===== src/rtl/m_shift_pkg.sv =====
// Shared encodings for the midgetv iterative shift engine.
package m_shift_pkg;

  localparam int SHAMT_W = 5;

  typedef enum logic [1:0] {
    SH_SLL = 2'b00,
    SH_SRL = 2'b01,
    SH_RSV = 2'b10,
    SH_SRA = 2'b11
  } sh_op_e;

  typedef enum logic [1:0] {
    ST_IDLE  = 2'b00,
    ST_SHIFT = 2'b01,
    ST_DONE  = 2'b10
  } sh_st_e;

endpackage


===== src/rtl/m_shiftstep.sv =====
// Combinational single step of the shift engine: one position, or eight when byte_sel is set.
module m_shiftstep
  import m_shift_pkg::*;
#(
  parameter int WIDTH = 32
) (
  input  logic [WIDTH-1:0] sreg_i,
  input  sh_op_e           kind_i,
  input  logic             byte_sel_i,
  output logic [WIDTH-1:0] sreg_o
);

  logic fill;

  // Reserved encoding falls through to the logical right shift.
  assign fill = (kind_i == SH_SRA) & sreg_i[WIDTH-1];

  always_comb begin
    sreg_o = sreg_i;
    if (kind_i == SH_SLL) begin
      if (byte_sel_i) sreg_o = {sreg_i[WIDTH-9:0], 8'h00};
      else            sreg_o = {sreg_i[WIDTH-2:0], 1'b0};
    end else begin
      if (byte_sel_i) sreg_o = {{8{fill}}, sreg_i[WIDTH-1:8]};
      else            sreg_o = {fill, sreg_i[WIDTH-1:1]};
    end
  end

endmodule


===== src/rtl/m_shiftunit.sv =====
// Iterative 32-bit shift engine: one shift step per clock, done pulse on completion.
// Define M_SHIFTUNIT_BYTESTEP_EN to shift by 8 while the remaining count is >= 8.
module m_shiftunit
  import m_shift_pkg::*;
#(
  parameter int WIDTH = 32
) (
  input  logic               clk,
  input  logic               rst,
  input  logic               start,
  input  logic [1:0]         op,
  input  logic [WIDTH-1:0]   din,
  input  logic [SHAMT_W-1:0] shamt,
  output logic               busy,
  output logic               lastshift,
  output logic               done,
  output logic [WIDTH-1:0]   dout
);

  sh_st_e             state_q, state_d;
  logic [WIDTH-1:0]   sreg_q, sreg_d;
  logic [WIDTH-1:0]   dout_q, dout_d;
  logic [SHAMT_W-1:0] cnt_q, cnt_d;
  sh_op_e             kind_q, kind_d;
  logic [WIDTH-1:0]   step_out;
  logic               byte_sel;
  logic [SHAMT_W-1:0] dec;

`ifdef M_SHIFTUNIT_BYTESTEP_EN
  assign byte_sel = (cnt_q >= 5'd8);
`else
  assign byte_sel = 1'b0;
`endif

  assign dec = byte_sel ? 5'd8 : 5'd1;

  m_shiftstep #(.WIDTH(WIDTH)) u_step (
    .sreg_i     (sreg_q),
    .kind_i     (kind_q),
    .byte_sel_i (byte_sel),
    .sreg_o     (step_out)
  );

  // State register
  always_ff @(posedge clk) begin
    if (rst) state_q <= ST_IDLE;
    else     state_q <= state_d;
  end

  // Next-state logic
  always_comb begin
    state_d = state_q;
    case (state_q)
      ST_IDLE:  if (start) state_d = ST_SHIFT;
      ST_SHIFT: if (cnt_q == '0) state_d = ST_DONE;
      ST_DONE:  state_d = ST_IDLE;
      default:  state_d = ST_IDLE;
    endcase
  end

  // Outputs: done/busy come only from registered state.
  always_comb begin
    busy      = (state_q == ST_SHIFT) || (state_q == ST_DONE);
    done      = (state_q == ST_DONE);
    lastshift = 1'b0;
    if (state_q == ST_SHIFT) begin
`ifdef M_SHIFTUNIT_BYTESTEP_EN
      lastshift = (cnt_q == 5'd1) || (cnt_q == 5'd8);
`else
      lastshift = (cnt_q == 5'd1);
`endif
    end
  end

  always_comb begin
    sreg_d = sreg_q;
    cnt_d  = cnt_q;
    kind_d = kind_q;
    dout_d = dout_q;
    case (state_q)
      ST_IDLE: begin
        if (start) begin
          sreg_d = din;
          cnt_d  = shamt;
          kind_d = sh_op_e'(op);
        end
      end
      ST_SHIFT: begin
        if (cnt_q != '0) begin
          sreg_d = step_out;
          cnt_d  = cnt_q - dec;
        end else begin
          dout_d = sreg_q;
        end
      end
      default: ;
    endcase
  end

  always_ff @(posedge clk) begin
    if (rst) begin
      sreg_q <= '0;
      cnt_q  <= '0;
      kind_q <= SH_SLL;
      dout_q <= '0;
    end else begin
      sreg_q <= sreg_d;
      cnt_q  <= cnt_d;
      kind_q <= kind_d;
      dout_q <= dout_d;
    end
  end

  assign dout = dout_q;

endmodule


===== config.mk =====
export PLATFORM = ihp-sg13g2
export DESIGN_NAME = m_shiftunit
export DESIGN_NICKNAME = d
export VERILOG_FILES = /design/src/rtl/m_shift_pkg.sv /design/src/rtl/m_shiftstep.sv /design/src/rtl/m_shiftunit.sv
export SDC_FILE = /design/constraint.sdc
export NUM_CORES = 1
export LEC_CHECK = 0
export BUFFER_PORTS_ARGS = -buffer_cell sg13g2_buf_2
export CAP_MARGIN = 20
export CORE_MARGIN = 20
export CORE_UTILIZATION = 50
export CTS_BUF_LIST = sg13g2_buf_8
export CTS_CLUSTER_DIAMETER = 40
export DETAILED_ROUTE_END_ITERATION = 8
export GPL_TIMING_DRIVEN = 1
export PLACE_DENSITY = 0.74
export SETUP_SLACK_MARGIN = 0.02
export SYNTH_ARGS = -nofsm -noshare
export SYNTH_HDL_FRONTEND = slang
export SYNTH_SLANG_ARGS = --single-unit

===== constraint.sdc =====
create_clock -name clk -period 2.81 [get_ports clk]
set_clock_uncertainty 0.1 [all_clocks]
set_input_delay 0.281 -clock clk [delete_from_list [all_inputs] [get_ports clk]]
set_output_delay 0.281 -clock clk [all_outputs]
set_load 0.01 [all_outputs]

After elaboration in Yosys (flattened, before gate mapping)
Index checks and enable logic that the tools add are counted.

storage, ports and cells
  register bits = 73
  bits of input ports = 42
  output and inout bits = 35
  word-level logic and storage cells = 36

operators by class
  add/subtract/negate cells = 1
  equal/unequal tests = 7
  multiplexer cells = 11
  bitwise gates (word level) = 2
  reduce and logical (&&, ||, !) cells = 10

operators by type and width
  kind                                                                    count
  32-bit two-way mux                                                      3
  32-bit case mux with 2 select lines                                     1
  5-bit two-way mux                                                       2
  5-bit case mux with 2 select lines                                      1
  2-bit AND reduction                                                     3
  5-bit by 1-bit equality test with 1-bit output (second input constant)  1
  5-bit logical NOT                                                       1
  5-bit nonzero test                                                      1
  5-bit by 1-bit subtractor with 5-bit output (second input constant)     1
  2-bit equality test (second input constant)                             2
  2-bit logical NOT                                                       2
  2-bit two-way mux                                                       2
  2-bit != test (second input constant)                                   2
  2-bit case mux with 2 select lines                                      1
  3-bit AND reduction                                                     1
  2-bit by 1-bit equality test with 1-bit output (second input constant)  1
  2-bit by 1-bit != test with 1-bit output (second input constant)        1
  2-bit nonzero test                                                      1
  1-bit bitwise AND                                                       1
  1-bit logical OR                                                        1
  1-bit two-way mux                                                       1
  1-bit inverter                                                          1

Longest topological paths before layout
Gate-level depths: netlist of run 1.

  depth in word-level cells = 5
  gate-level depth with buffers = 7

Modules after synthesis
Synthesis of run 1 repeated with hierarchy kept, for this count alone.

unflattened totals
  cells, all modules = 458
  area total of the unflattened synthesis = 8172.1 um2

modules (own cells, without submodules)
  module       instances  cells each  area an instance (um2)
  m_shiftunit  1          381         6618.9
  m_shiftstep  1          77          1553.1

Worst setup path before layout of run 1
Ideal clock, no wire load.

  path type = reg-to-reg
  start = reg state_q[0]
  end = reg cnt_q[3]
  arrival time = 0.905 ns
  path slack = 1.676 ns
  cell stages (with the launch flop) = 8
  path buffers = 3
  clock period less this slack = 1.134 ns
  cells stage by stage = dfrbpq_1 > buf_8 > nor2b_1 > a221oi_1 > buf_4 > nand2_2 > buf_8 > o21ai_1

between the ends
  cells in the longest elaborated chain, start to end = 3
  elaborated cells on any way between the ends = 7
  classes of those cells = eq/ne (3); mux (1); reduce/logical (3)

RTL lines
  element                                                                              line                RTL
  from (decl)                                                                          m_shiftunit.sv:20   sh_st_e state_q, state_d;
  from (signal assigned)                                                               m_shiftunit.sv:47   else state_q <= state_d;
  2-bit by 1-bit equality test with 1-bit output or 2-bit logical NOT (tied branches)  m_shiftunit.sv:80   case (state_q)
  2-bit by 1-bit != test with 1-bit output (no line) (tied with other cells)           n/a
  3-bit AND reduction (no line)                                                        n/a
  to (signal assigned)                                                                 m_shiftunit.sv:108  cnt_q <= cnt_d;
  to (decl)                                                                            m_shiftunit.sv:23   logic [SHAMT_W-1:0] cnt_q, cnt_d;

Parallel ways exist; a longest one is shown, timed or not.
A chain may end at the register's enable or synchronous reset.

Worst setup path after layout of run 1
  start = reg state_q[0]
  end = reg dout_q[31], in the netlist dout[31]

between the ends
  cells in the longest elaborated chain, start to end = 2

RTL lines
  element                                         line                RTL
  2-bit by 1-bit equality test with 1-bit output  m_shiftunit.sv:80
  2-bit AND reduction (no line)                   n/a
  to (signal assigned)                            m_shiftunit.sv:110  dout_q <= dout_d;
  to (decl)                                       m_shiftunit.sv:22   logic [WIDTH-1:0] dout_q, dout_d;

Every way passes these cells.

==> impl_metrics.csv, run 1 <==
group,metric,value,unit
critical_path,end_kind,"flop",
finish,finalNonFillerCells,599,
synth,ys_ff_latch,73,
pwr,vdd_drop_max,10220,µV
finish,final_nets,636,
clock_tree,cts_tree,"built",
pwr,clockPowerShare,25.5,%
sta,maxSlewHeadroom,90.11,%
min_path,holdPathStages,2,
critical_path,critPathLaunchType,"flop",
floorplanning,rows,30,
clock_tree,clk_latency,220,ps
detailed_routing,drt_iter0_markers,193,
pwr,p_seq_share,57.8,%
critical_path,cp.required,2800,ps
detailed_routing,dr_wl_metal4,553,µm
placement,dp_hpwl,10660,µm
placement,gp_congestion,0.5165,
clock_tree,clock_path_buffers,2,
floorplanning,dieArea,25140,µm²
synth,yosysUniqueCellTypes,29,
finish,utilization,64.65,%
finish,drive_above_1_share,16.19,%
placement,placed_cell_area,8217,µm²
sta,finalMaxSlewViolations,0,
detailed_routing,via_per_inst,5.476,
critical_path,r2r_end,"dout[31]",
sta,rsz0062_at_grt,"false",
detailed_routing,wire_per_inst,22.71,µm
floorplanning,dieWidth,158.6,µm
sta,fmax,618.1,MHz
detailed_routing,drc,0,
clock_tree,clockRootBuffer,"buf_8",
pwr,cellPowerDensity,330.1,nW/µm²
synth,yosysSeqAreaShare,50.88,%
run_status,violations,"max-fanout violations",
synth,syn-instance-count,418,
min_path,hold_end,"cnt_q[4]",
floorplanning,taps,0,
floorplanning,core,13390,µm²
sta,period_share,57.57,%
floorplanning,dieHeight,158.6,µm
finish,diodes,0,
sta,setup_viol,0,
clock_tree,cts.sinks,73,
critical_path,reg2reg_from,"state_q[0]",
placement,io_buffers,76,
floorplanning,pin_count,77,
critical_path,rrSetupSlack,1190,ps
sta,fin_crit,1618,ps
finish,fill_cells,708,
min_path,hp-start,"rst",
pwr,swShare,21.24,%
pwr,p_leak,337.2,nW
flow_run,cap_violations,0,
sta,setup_tns,0,ps
clock_tree,cts_made_buffers,17,
detailed_routing,first_pass_iters,4,
finish,design_area,8657,µm²
critical_path,path_max_fanout,8,
placement,place_inst,575,
sta,worst_slew_pin_slew,247.9,ps
critical_path,r2r.worst_path.cells,7,
pwr,p_switching,0.0006069,W
detailed_routing,via_count,3280,
synth,synth_area,7029,µm²
sta,hold_viol_final,0,
global_route,antenna_found_initial,0,
global_route,grt_pass1_vias,3372,
finish,area_growth,23.15,%
detailed_routing,wl_metal2,7222,µm
run_status,status,"complete, but fails checks",
global_route,track_usage,7.290,%
global_route,grt-ovfl-total,0,
global_route,grt_pass1_wl,21420,µm
pwr,p_int,0.002250,W
clock_tree,cts_max_level,4,
sta,worst_hold_slack,126.0,ps
sta,drv_fanout,1,
detailed_routing,antenna_left,0,
global_route,grt_max_degree,17,
detailed_routing,finalWirelength,13610,µm
detailed_routing,wl_metal3,5809,µm
floorplanning,initial_core_util,52.49,%
clock_tree,post_cts_resized,0,
pwr,power_frac_comb,16.7,%
critical_path,worst-setup-path-type,"reg -> reg",
synth,synth_warnings,1,
synth,avgSynthCellArea,16.82,µm²
clock_tree,clk_pin_slew_worst_paths,30,ps
critical_path,worstPathArrival,1610,ps
min_path,hp-class,"in -> reg",
clock_tree,cts_hold_buf,0,
clock_tree,cts_setup_buffers,0,
-- kinds of logic (layout without fill, tap and decap cells) --
| family | Yosys count | count (layout) | share of synthesized area, % |
|---|---|---|---|
| AOI/OAI and AO/OA | 111 | 111 | 14.61 |
| muxes | 32 | 32 | 8.260 |
| buffers and inverters | 44 | 153 | 5.602 |
| other | 1 | 73 | 0.1033 |
| DFF | 73 | 73 | 50.88 |
| and+or+nand+nor | 157 | 157 | 20.55 |
-- how the worst max path moves through the flow --
stage                     from  depth (start not counted)        to  slack, ps
CTS                 state_q[0]                          7  dout[31]       1160
global route        state_q[0]                          7   dout[0]       1030
global placement    state_q[0]                          7  dout[31]       1270
detailed placement  state_q[0]                          7  dout[31]       1170
floorplan           state_q[0]                          7  cnt_q[3]       1680
finish              state_q[0]                          7  dout[31]       1190
-- synth_stat cells --
master     n  share of area [%]
o21ai_1   66                8.5
buf_4      1               0.21
a21oi_1   39                5.0
a22oi_1    3               0.46
mux2_1    32                8.3
a221oi_1   2               0.41
and2_1     5               0.65
nor2b_2    1               0.18
nand2_2    1               0.15
inv_1      8               0.62
nor4_1     1               0.15
or4_1      1               0.21
buf_1     21                2.2
buf_2      9                1.2
dfrbpq_1  73                 51
nand3b_1  32                5.8
tiehi      1               0.10
nor4_2     1               0.31
or2_1      2               0.26
nor3_1     3               0.39
nor2_1     5               0.52
a21o_1     1               0.18
and3_1     2               0.36
nor2b_1    2               0.26
inv_2      1               0.10
buf_8      4                1.3
nand2_1   66                6.8
nand3_1    3               0.39
nand2b_1  32                4.1
-- layout by cell type, fill, tap and decap left out, types with 2 or more instances in the layout --
| cell | Yosys | final |
|---|---|---|
| nor2b_1 | 2 | 2 |
| a22oi_1 | 3 | 3 |
| or2_1 | 2 | 2 |
| nor2_1 | 5 | 5 |
| and3_1 | 2 | 2 |
| nand3b_1 | 32 | 32 |
| nand2b_1 | 32 | 32 |
| buf_1 | 21 | 44 |
| dfrbpq_1 | 73 | 73 |
| mux2_1 | 32 | 32 |
| and2_1 | 5 | 5 |
| nor3_1 | 3 | 3 |
| nand2_1 | 66 | 66 |
| buf_2 | 9 | 76 |
| o21ai_1 | 66 | 66 |
| tiehi | 1 | 73 |
| a21oi_1 | 39 | 39 |
| inv_1 | 8 | 15 |
| a221oi_1 | 2 | 2 |
| nand3_1 | 3 | 3 |
| buf_8 | 4 | 17 |
-- stage by stage --
stage | worst slack [ps] | total power [W]
after CTS | 1163 | 0.002873
after floorplan | 1676 | 0.002013
after global routing | 1029 | 0.002972
after detailed placement | 1174 | 0.002138
after global placement | 1271 | 0.002121
final | 1192 | 0.002857
-- power by group through the flow --
| stage | Clock [W] | Combinational [W] | Sequential, W |
|---|---|---|---|
| finish | 0.000730 | 0.000477 | 0.00165 |
| global route | 0.000786 | 0.000525 | 0.00166 |
| CTS | 0.000743 | 0.000479 | 0.00165 |
| detailed placement | 0 | 0.000474 | 0.00166 |
| global placement | 0 | 0.000461 | 0.00166 |
| floorplan | 0 | 0.000374 | 0.00164 |
-- registers in the layout (all words and copies together) (netlist names) --
register  cells
sreg_q       32
dout         32
state_q       2
kind_q        2
cnt_q         5
-- area by class of cell --
class	count	area, µm²	area share, %
Clock inverter	7	38.10	0.4402
Clock buffer	17	401.0	4.632
Timing Repair Buffer	120	1009	11.65
Sequential cell	73	3576	41.31
Multi-Input combinational cell	300	3052	35.25
Inverter	9	50.80	0.5869
Tie cell	73	529.8	6.120
-- routing by layer --
metal   global-route usage, %  vias to the layer above  part of all wire (%)
Metal2                  18.74                     1418                    53
Metal3                  11.30                       87                    43
Metal1                      -                     1773                     -
Metal4                      0                        2                   4.1
Metal5                      0                        -                  0.15
-- worst max-delay path, cell delays in order, from the launching register on --
cell and delay [ps]:
dfrbpq_1 190, buf_1 150, nor2b_2 220, and3_1 270, buf_1 200, buf_1 200, nand2_1 80, a21oi_1 80
Note: power is estimated with default switching activity, not from simulation.
==> run 2, diff against run 1 <==
==> constraint.sdc (replaced) <==
create_clock -name clk -period 1.6 [get_ports clk]
set_clock_uncertainty 0.1 [all_clocks]
set_input_delay 0.16 -clock clk [delete_from_list [all_inputs] [get_ports clk]]
set_output_delay 0.16 -clock clk [all_outputs]
set_load 0.01 [all_outputs]
==> impl_metrics.csv, run 2 (synthesized netlist as in run 1, its figures left out) <==
group,metric,value,unit
floorplanning,core,13390,µm²
detailed_routing,antenna_left,0,
sta,drv_fanout,1,
global_route,grt_pass1_wl,21910,µm
sta,hold_viol_final,0,
finish,design_area,8785,µm²
sta,fin_crit,1441,ps
detailed_routing,first_pass_iters,4,
global_route,antenna_found_initial,0,
floorplanning,dieWidth,158.6,µm
min_path,hp-class,"in -> reg",
clock_tree,cts_setup_buffers,0,
floorplanning,initial_core_util,52.49,%
critical_path,crit_slowest_cell,"dfrbpq_1",
finish,drive_above_1_share,17.63,%
detailed_routing,drc,0,
floorplanning,taps,0,
global_route,grt-ovfl-total,0,
critical_path,max_stage_delay,220,ps
sta,period_share,90.05,%
critical_path,crit_path_cell_trace,"nor4_2 > a221oi_1 > buf_1 > buf_1 > buf_1 > nand3b_1 > o21ai_1",
sta,finalMaxSlewViolations,0,
sta,fmax,694.1,MHz
finish,diodes,0,
sta,rsz0062_at_grt,"false",
global_route,grt_max_degree,17,
detailed_routing,wire_per_inst,22.67,µm
finish,final_nets,644,
run_status,status,"complete, but fails checks",
detailed_routing,via_per_inst,5.428,
sta,maxSlewHeadroom,87.28,%
placement,gp_congestion,0.5189,
clock_tree,cts_tree,"built",
placement,dp_hpwl,10760,µm
critical_path,path_max_fanout,8,
pwr,p_total,0.005062,W
clock_tree,clk_latency,220,ps
critical_path,worstPathArrival,1440,ps
floorplanning,dieHeight,158.6,µm
run_status,violations,"max-fanout violations",
critical_path,end_kind,"flop",
pwr,p_leak,342.2,nW
clock_tree,cts.sinks,73,
finish,final_common_cell,"buf_2",
detailed_routing,drt_iter0_markers,155,
detailed_routing,via_count,3295,
clock_tree,clock_path_buffers,2,
floorplanning,pin_count,77,
critical_path,crit_top_cell,"buf_1",
critical_path,critPathLaunchType,"flop",
critical_path,cp.required,1600,ps
flow_run,cap_violations,0,
finish,final_cell_mix,"83 x buf_2, 73 x dfrbpq_1, 73 x tiehi, 66 x nand2_1, 66 x o21ai_1",
pwr,cellPowerDensity,576.2,nW/µm²
sta,setup_tns,0,ps
pwr,vdd_drop_max,8112,µV
floorplanning,rows,30,
global_route,track_usage,7.453,%
sta,worst_slew_pin_slew,318.9,ps
finish,area_growth,24.99,%
global_route,grt_pass1_vias,3453,
clock_tree,cts_made_buffers,17,
clock_tree,cts_max_level,4,
clock_tree,clockRootBuffer,"buf_8",
clock_tree,clk_pin_slew_worst_paths,30,ps
clock_tree,post_cts_resized,0,
detailed_routing,finalWirelength,13760,µm
placement,io_buffers,76,
sta,setup_viol,0,
finish,utilization,65.61,%
critical_path,worst-setup-path-type,"reg -> reg",
floorplanning,dieArea,25140,µm²
placement,placed_cell_area,8314,µm²
run 2: repair_timing:
item / 4_1_cts / 5_1_grt
endpoints found under the hold margin: 1 / 0
setup endpoints to repair: 0 / 0
hold buffers: 2 / 0
run 2: where the power goes:
group          internal, W  total, W  switching, W
sequential         0.00276   0.00290      0.000134
combinational     0.000436  0.000880      0.000444
clock             0.000785   0.00128      0.000499
total              0.00398   0.00506       0.00108
run 2: path summary, 6_finish.rpt:
| path | from | endpoint | slack [ps] | depth (start not counted) |
|---|---|---|---|---|
| min | rst | state_q[1] | 20 | 2 |
| max reg2reg | cnt_q[1] | sreg_q[20] | 160 | 7 |
| min reg2reg | dout[13] | dout[13] | 190 | 2 |
| max | cnt_q[1] | sreg_q[20] | 160 | 7 |
run 2: per-layer routing:
metal	up-vias	global-route usage, %	share of wire, %	routed length (µm)
Metal5	-	0	0	0
Metal1	1794	-	-	-
Metal2	1426	19.49	54	7483
Metal4	0	0	3.5	488
Metal3	75	11.30	42	5789
run 2: final cells by class:
class	instances	area [µm²]
clock buffer	17	401.0
multi-input combinational	300	3052
tie	73	529.8
sequential	73	3576
inverter	9	50.80
timing repair buffer	128	1138
fill	659	4605
clock inverter	7	38.10
run 2: worst max-delay path, delay by kind of cell, from the launching register on:
kind | cells | cell delay, ps
buf+inv | 3 | 430
simple gates | 2 | 370
flops | 1 | 220
compound gates | 2 | 200
run 2: through the flow:
| step | worst slack, ps | hold slack [ps] | cells |
|---|---|---|---|
| 6_report | 159.3 | 21.99 | 607 |
| 5_1_grt | 63.33 | 10.65 | 607 |
| 4_1_cts | 157.3 | 9.003 | 607 |
| 3_5_place_dp | 168.2 | 189.5 | 581 |
| 3_3_place_gp | 205.7 | 185.2 | 581 |
| 2_1_floorplan | 466.5 | 165.8 | 490 |
==> run 3, diff against run 2 <==
--- a/config.mk
+++ b/config.mk
@@ -5,6 +5,7 @@
 export SDC_FILE = /design/constraint.sdc
 export NUM_CORES = 1
 export LEC_CHECK = 0
+export ABC_AREA = 1
 export BUFFER_PORTS_ARGS = -buffer_cell sg13g2_buf_2
 export CAP_MARGIN = 20
 export CORE_MARGIN = 20
@@ -13,7 +14,7 @@
 export CTS_CLUSTER_DIAMETER = 40
 export DETAILED_ROUTE_END_ITERATION = 8
 export GPL_TIMING_DRIVEN = 1
-export PLACE_DENSITY = 0.74
+export PLACE_DENSITY = 0.73
 export SETUP_SLACK_MARGIN = 0.02
 export SYNTH_ARGS = -nofsm -noshare
 export SYNTH_HDL_FRONTEND = slang
==> impl_metrics.csv, run 3 <==
group,metric,value,unit
detailed_routing,drc,0,
synth,avgSynthCellArea,13.79,µm²
sta,setup_viol,0,
finish,area_growth,21.43,%
critical_path,cp.required,1610,ps
detailed_routing,via_per_inst,5.240,
placement,dp_hpwl,12420,µm
sta,period_share,90.15,%
critical_path,crit_path_cell_trace,"inv_1 > nand2_1 > buf_1 > buf_1 > buf_1 > a21oi_1 > nand2_1 > o21ai_1 > nor2_2 > nor2_2",
placement,gp_congestion,0.5005,
floorplanning,initial_core_util,51.55,%
global_route,grt_pass1_wl,24800,µm
detailed_routing,first_pass_iters,4,
pwr,vdd_drop_max,9458,µV
critical_path,rrSetupSlack,160,ps
sta,fin_crit,1442,ps
synth,ys_dominant_reg_cell,"dfrbpq_1",
sta,setup_tns,0,ps
run_status,violations,"max-fanout violations",
sta,hold_viol_final,0,
clock_tree,clock_path_buffers,2,
synth,yosysUniqueCellTypes,24,
synth,synth_warnings,1,
detailed_routing,finalWirelength,15680,µm
finish,design_area,9377,µm²
global_route,track_usage,8.060,%
synth,synth.top_cells.by_area,"dfrbpq_1 46%, nand2_1 10%, o21ai_1 7.4%, a21oi_1 7.2%, nor2_2 6.1%",
finish,final_common_cell,"nand2_1",
critical_path,end_kind,"flop",
sta,fmax,693.3,MHz
finish,final_cell_mix,"111 x nand2_1, 81 x buf_2, 73 x dfrbpq_1, 73 x tiehi, 71 x inv_1",
finish,drive_above_1_share,20.08,%
clock_tree,cts.sinks,73,
detailed_routing,wl_metal2,8598,µm
detailed_routing,via_count,3967,
floorplanning,dieWidth,164.3,µm
detailed_routing,dr_wl_metal4,618,µm
run_status,status,"complete, but fails checks",
synth,yosysMostFrequentCell,"nand2_1",
synth,synth_area,7722,µm²
finish,final_nets,794,
synth,yosysSeqAreaShare,46.31,%
detailed_routing,wl_metal3,6452,µm
clock_tree,cts_made_buffers,17,
critical_path,critPathLaunchType,"flop",
sta,worst_slew_pin_slew,204.0,ps
flow_run,cap_violations,0,
clock_tree,clk_pin_slew_worst_paths,30,ps
critical_path,crit_top_cell,"buf_1",
floorplanning,pin_count,77,
pwr,p_leak,390.8,nW
sta,drv_fanout,1,
placement,io_buffers,76,
detailed_routing,wire_per_inst,20.71,µm
clock_tree,clk_latency,230,ps
floorplanning,taps,0,
sta,finalMaxSlewViolations,0,
floorplanning,rows,32,
min_path,holdPathStages,3,
min_path,hp-start,"op[1]",
sta,maxSlewHeadroom,91.87,%
global_route,grt_pass1_vias,3963,
placement,placed_cell_area,8920,µm²
critical_path,crit_slowest_cell,"dfrbpq_1",
synth,ys_ff_latch,73,
critical_path,cp_top_family,"buffers and inverters",
floorplanning,core,14980,µm²
pwr,cellPowerDensity,576.2,nW/µm²
detailed_routing,top_layer,"Metal5",
clock_tree,cts_tree,"built",
synth,syn-instance-count,560,
global_route,antenna_found_initial,0,
clock_tree,clockRootBuffer,"buf_8",
finish,diodes,0,
critical_path,r2r.worst_path.cells,10,
min_path,hp-class,"in -> reg",
critical_path,path_buf_inv,4,
detailed_routing,antenna_left,0,
floorplanning,dieArea,26990,µm²
synth,yosysTopAreaCellShare,46.31,%
critical_path,max_stage_delay,170,ps
critical_path,r2r_end,"sreg_q[9]",
critical_path,path_max_fanout,7,
synth,synth_top_area_cell,"dfrbpq_1",
critical_path,worstPathArrival,1450,ps
critical_path,cp-startpoint,"state_q[1]",
synth,ys_top_cells_by_count,"111 x nand2_1, 73 x dfrbpq_1, 64 x inv_1",
pwr,p_total,0.005403,W
critical_path,reg2reg_from,"state_q[1]",
global_route,grt-ovfl-total,0,
clock_tree,cts_max_level,4,
min_path,hold_end,"kind_q[1]",
critical_path,worst-setup-path-type,"reg -> reg",
detailed_routing,drt_iter0_markers,281,
floorplanning,dieHeight,164.3,µm
sta,rsz0062_at_grt,"true",
global_route,grt_max_degree,17,
==> run 3: cell types whose count changed in the layout (fill, tap and decap cells not counted), sizes merged, moves of 3 or more <==
cell / previous run / this run
a21oi: 39 / 61
nand2: 67 / 120
nand3: 3 / 36
nand2b: 32 / 3
inv: 16 / 73
mux2: 32 / 0
buf: 143 / 157
nor2: 5 / 86
and2: 5 / 0
o21ai: 66 / 63
nand3b: 32 / 1
==> run 3: cell families (layout without fill, tap and decap cells) <==
logic type	Yosys count	in the layout	share of synthesized area, %
and+or+nand+nor	253	253	27.42
DFF	73	73	46.31
AOI/OAI and AO/OA	126	126	14.85
xor gates and xnor gates	1	1	0.1880
other	1	73	0.09399
buffers and inverters	106	231	11.14
==> run 3: worst register-to-register path: stages, from the launching register on <==
cell and delay [ps]:
dfrbpq_1 170, inv_1 50, nand2_1 140, buf_1 170
buf_1 160, buf_1 160, a21oi_1 120, nand2_1 80
o21ai_1 60, nor2_2 60, nor2_2 60
==> run 3: how the worst max path moves through the flow <==
stage          slack [ps]    endpoint  cells after the start
6_report              160   sreg_q[9]                     10
5_1_grt                 9   lastshift                      7
4_1_cts                40   lastshift                      7
3_5_place_dp          180   sreg_q[9]                     10
3_3_place_gp          210  sreg_q[24]                     11
2_1_floorplan         460  sreg_q[24]                      9
==> run 3: cell type report <==
cell class / instances / area [µm²]
fill: 842 / 5603
sequential: 73 / 3576
multi-input combinational: 380 / 3279
timing repair buffer: 141 / 1179
tie: 73 / 529.8
clock buffer: 17 / 401.0
inverter: 66 / 373.8
clock inverter: 7 / 38.10
==> run 3: metal layers <==
metal	GRT usage, %	vias to the layer above
Metal3	12.23	132
Metal1	-	2143
Metal4	0.1193	4
Metal5	0	-
Metal2	20.91	1688
==> run 3: through the flow <==
stage,utilization [%],hold slack (ps),std cells,setup slack [ps]
after detailed placement,59.54,202.2,732,176.1
after floorplan,-,175.9,632,463.8
after global routing,62.60,32.82,757,9.378
after CTS,62.58,30.69,757,41.83
after global placement,59.54,189.3,732,212.9
final,62.60,42.20,757,157.6
==> run 3: power by group <==
part           switching (W)  internal [W]
Combinational       0.000748      0.000419
Clock               0.000510      0.000785
Sequential         0.0000867       0.00285
==> run 3: what timing repair did <==
action,4_1_cts,5_1_grt
endpoints found under the hold margin,2,0
gates resized for setup,0,1
hold buffers,1,0
setup endpoints to repair,0,1
setup buffers,0,0
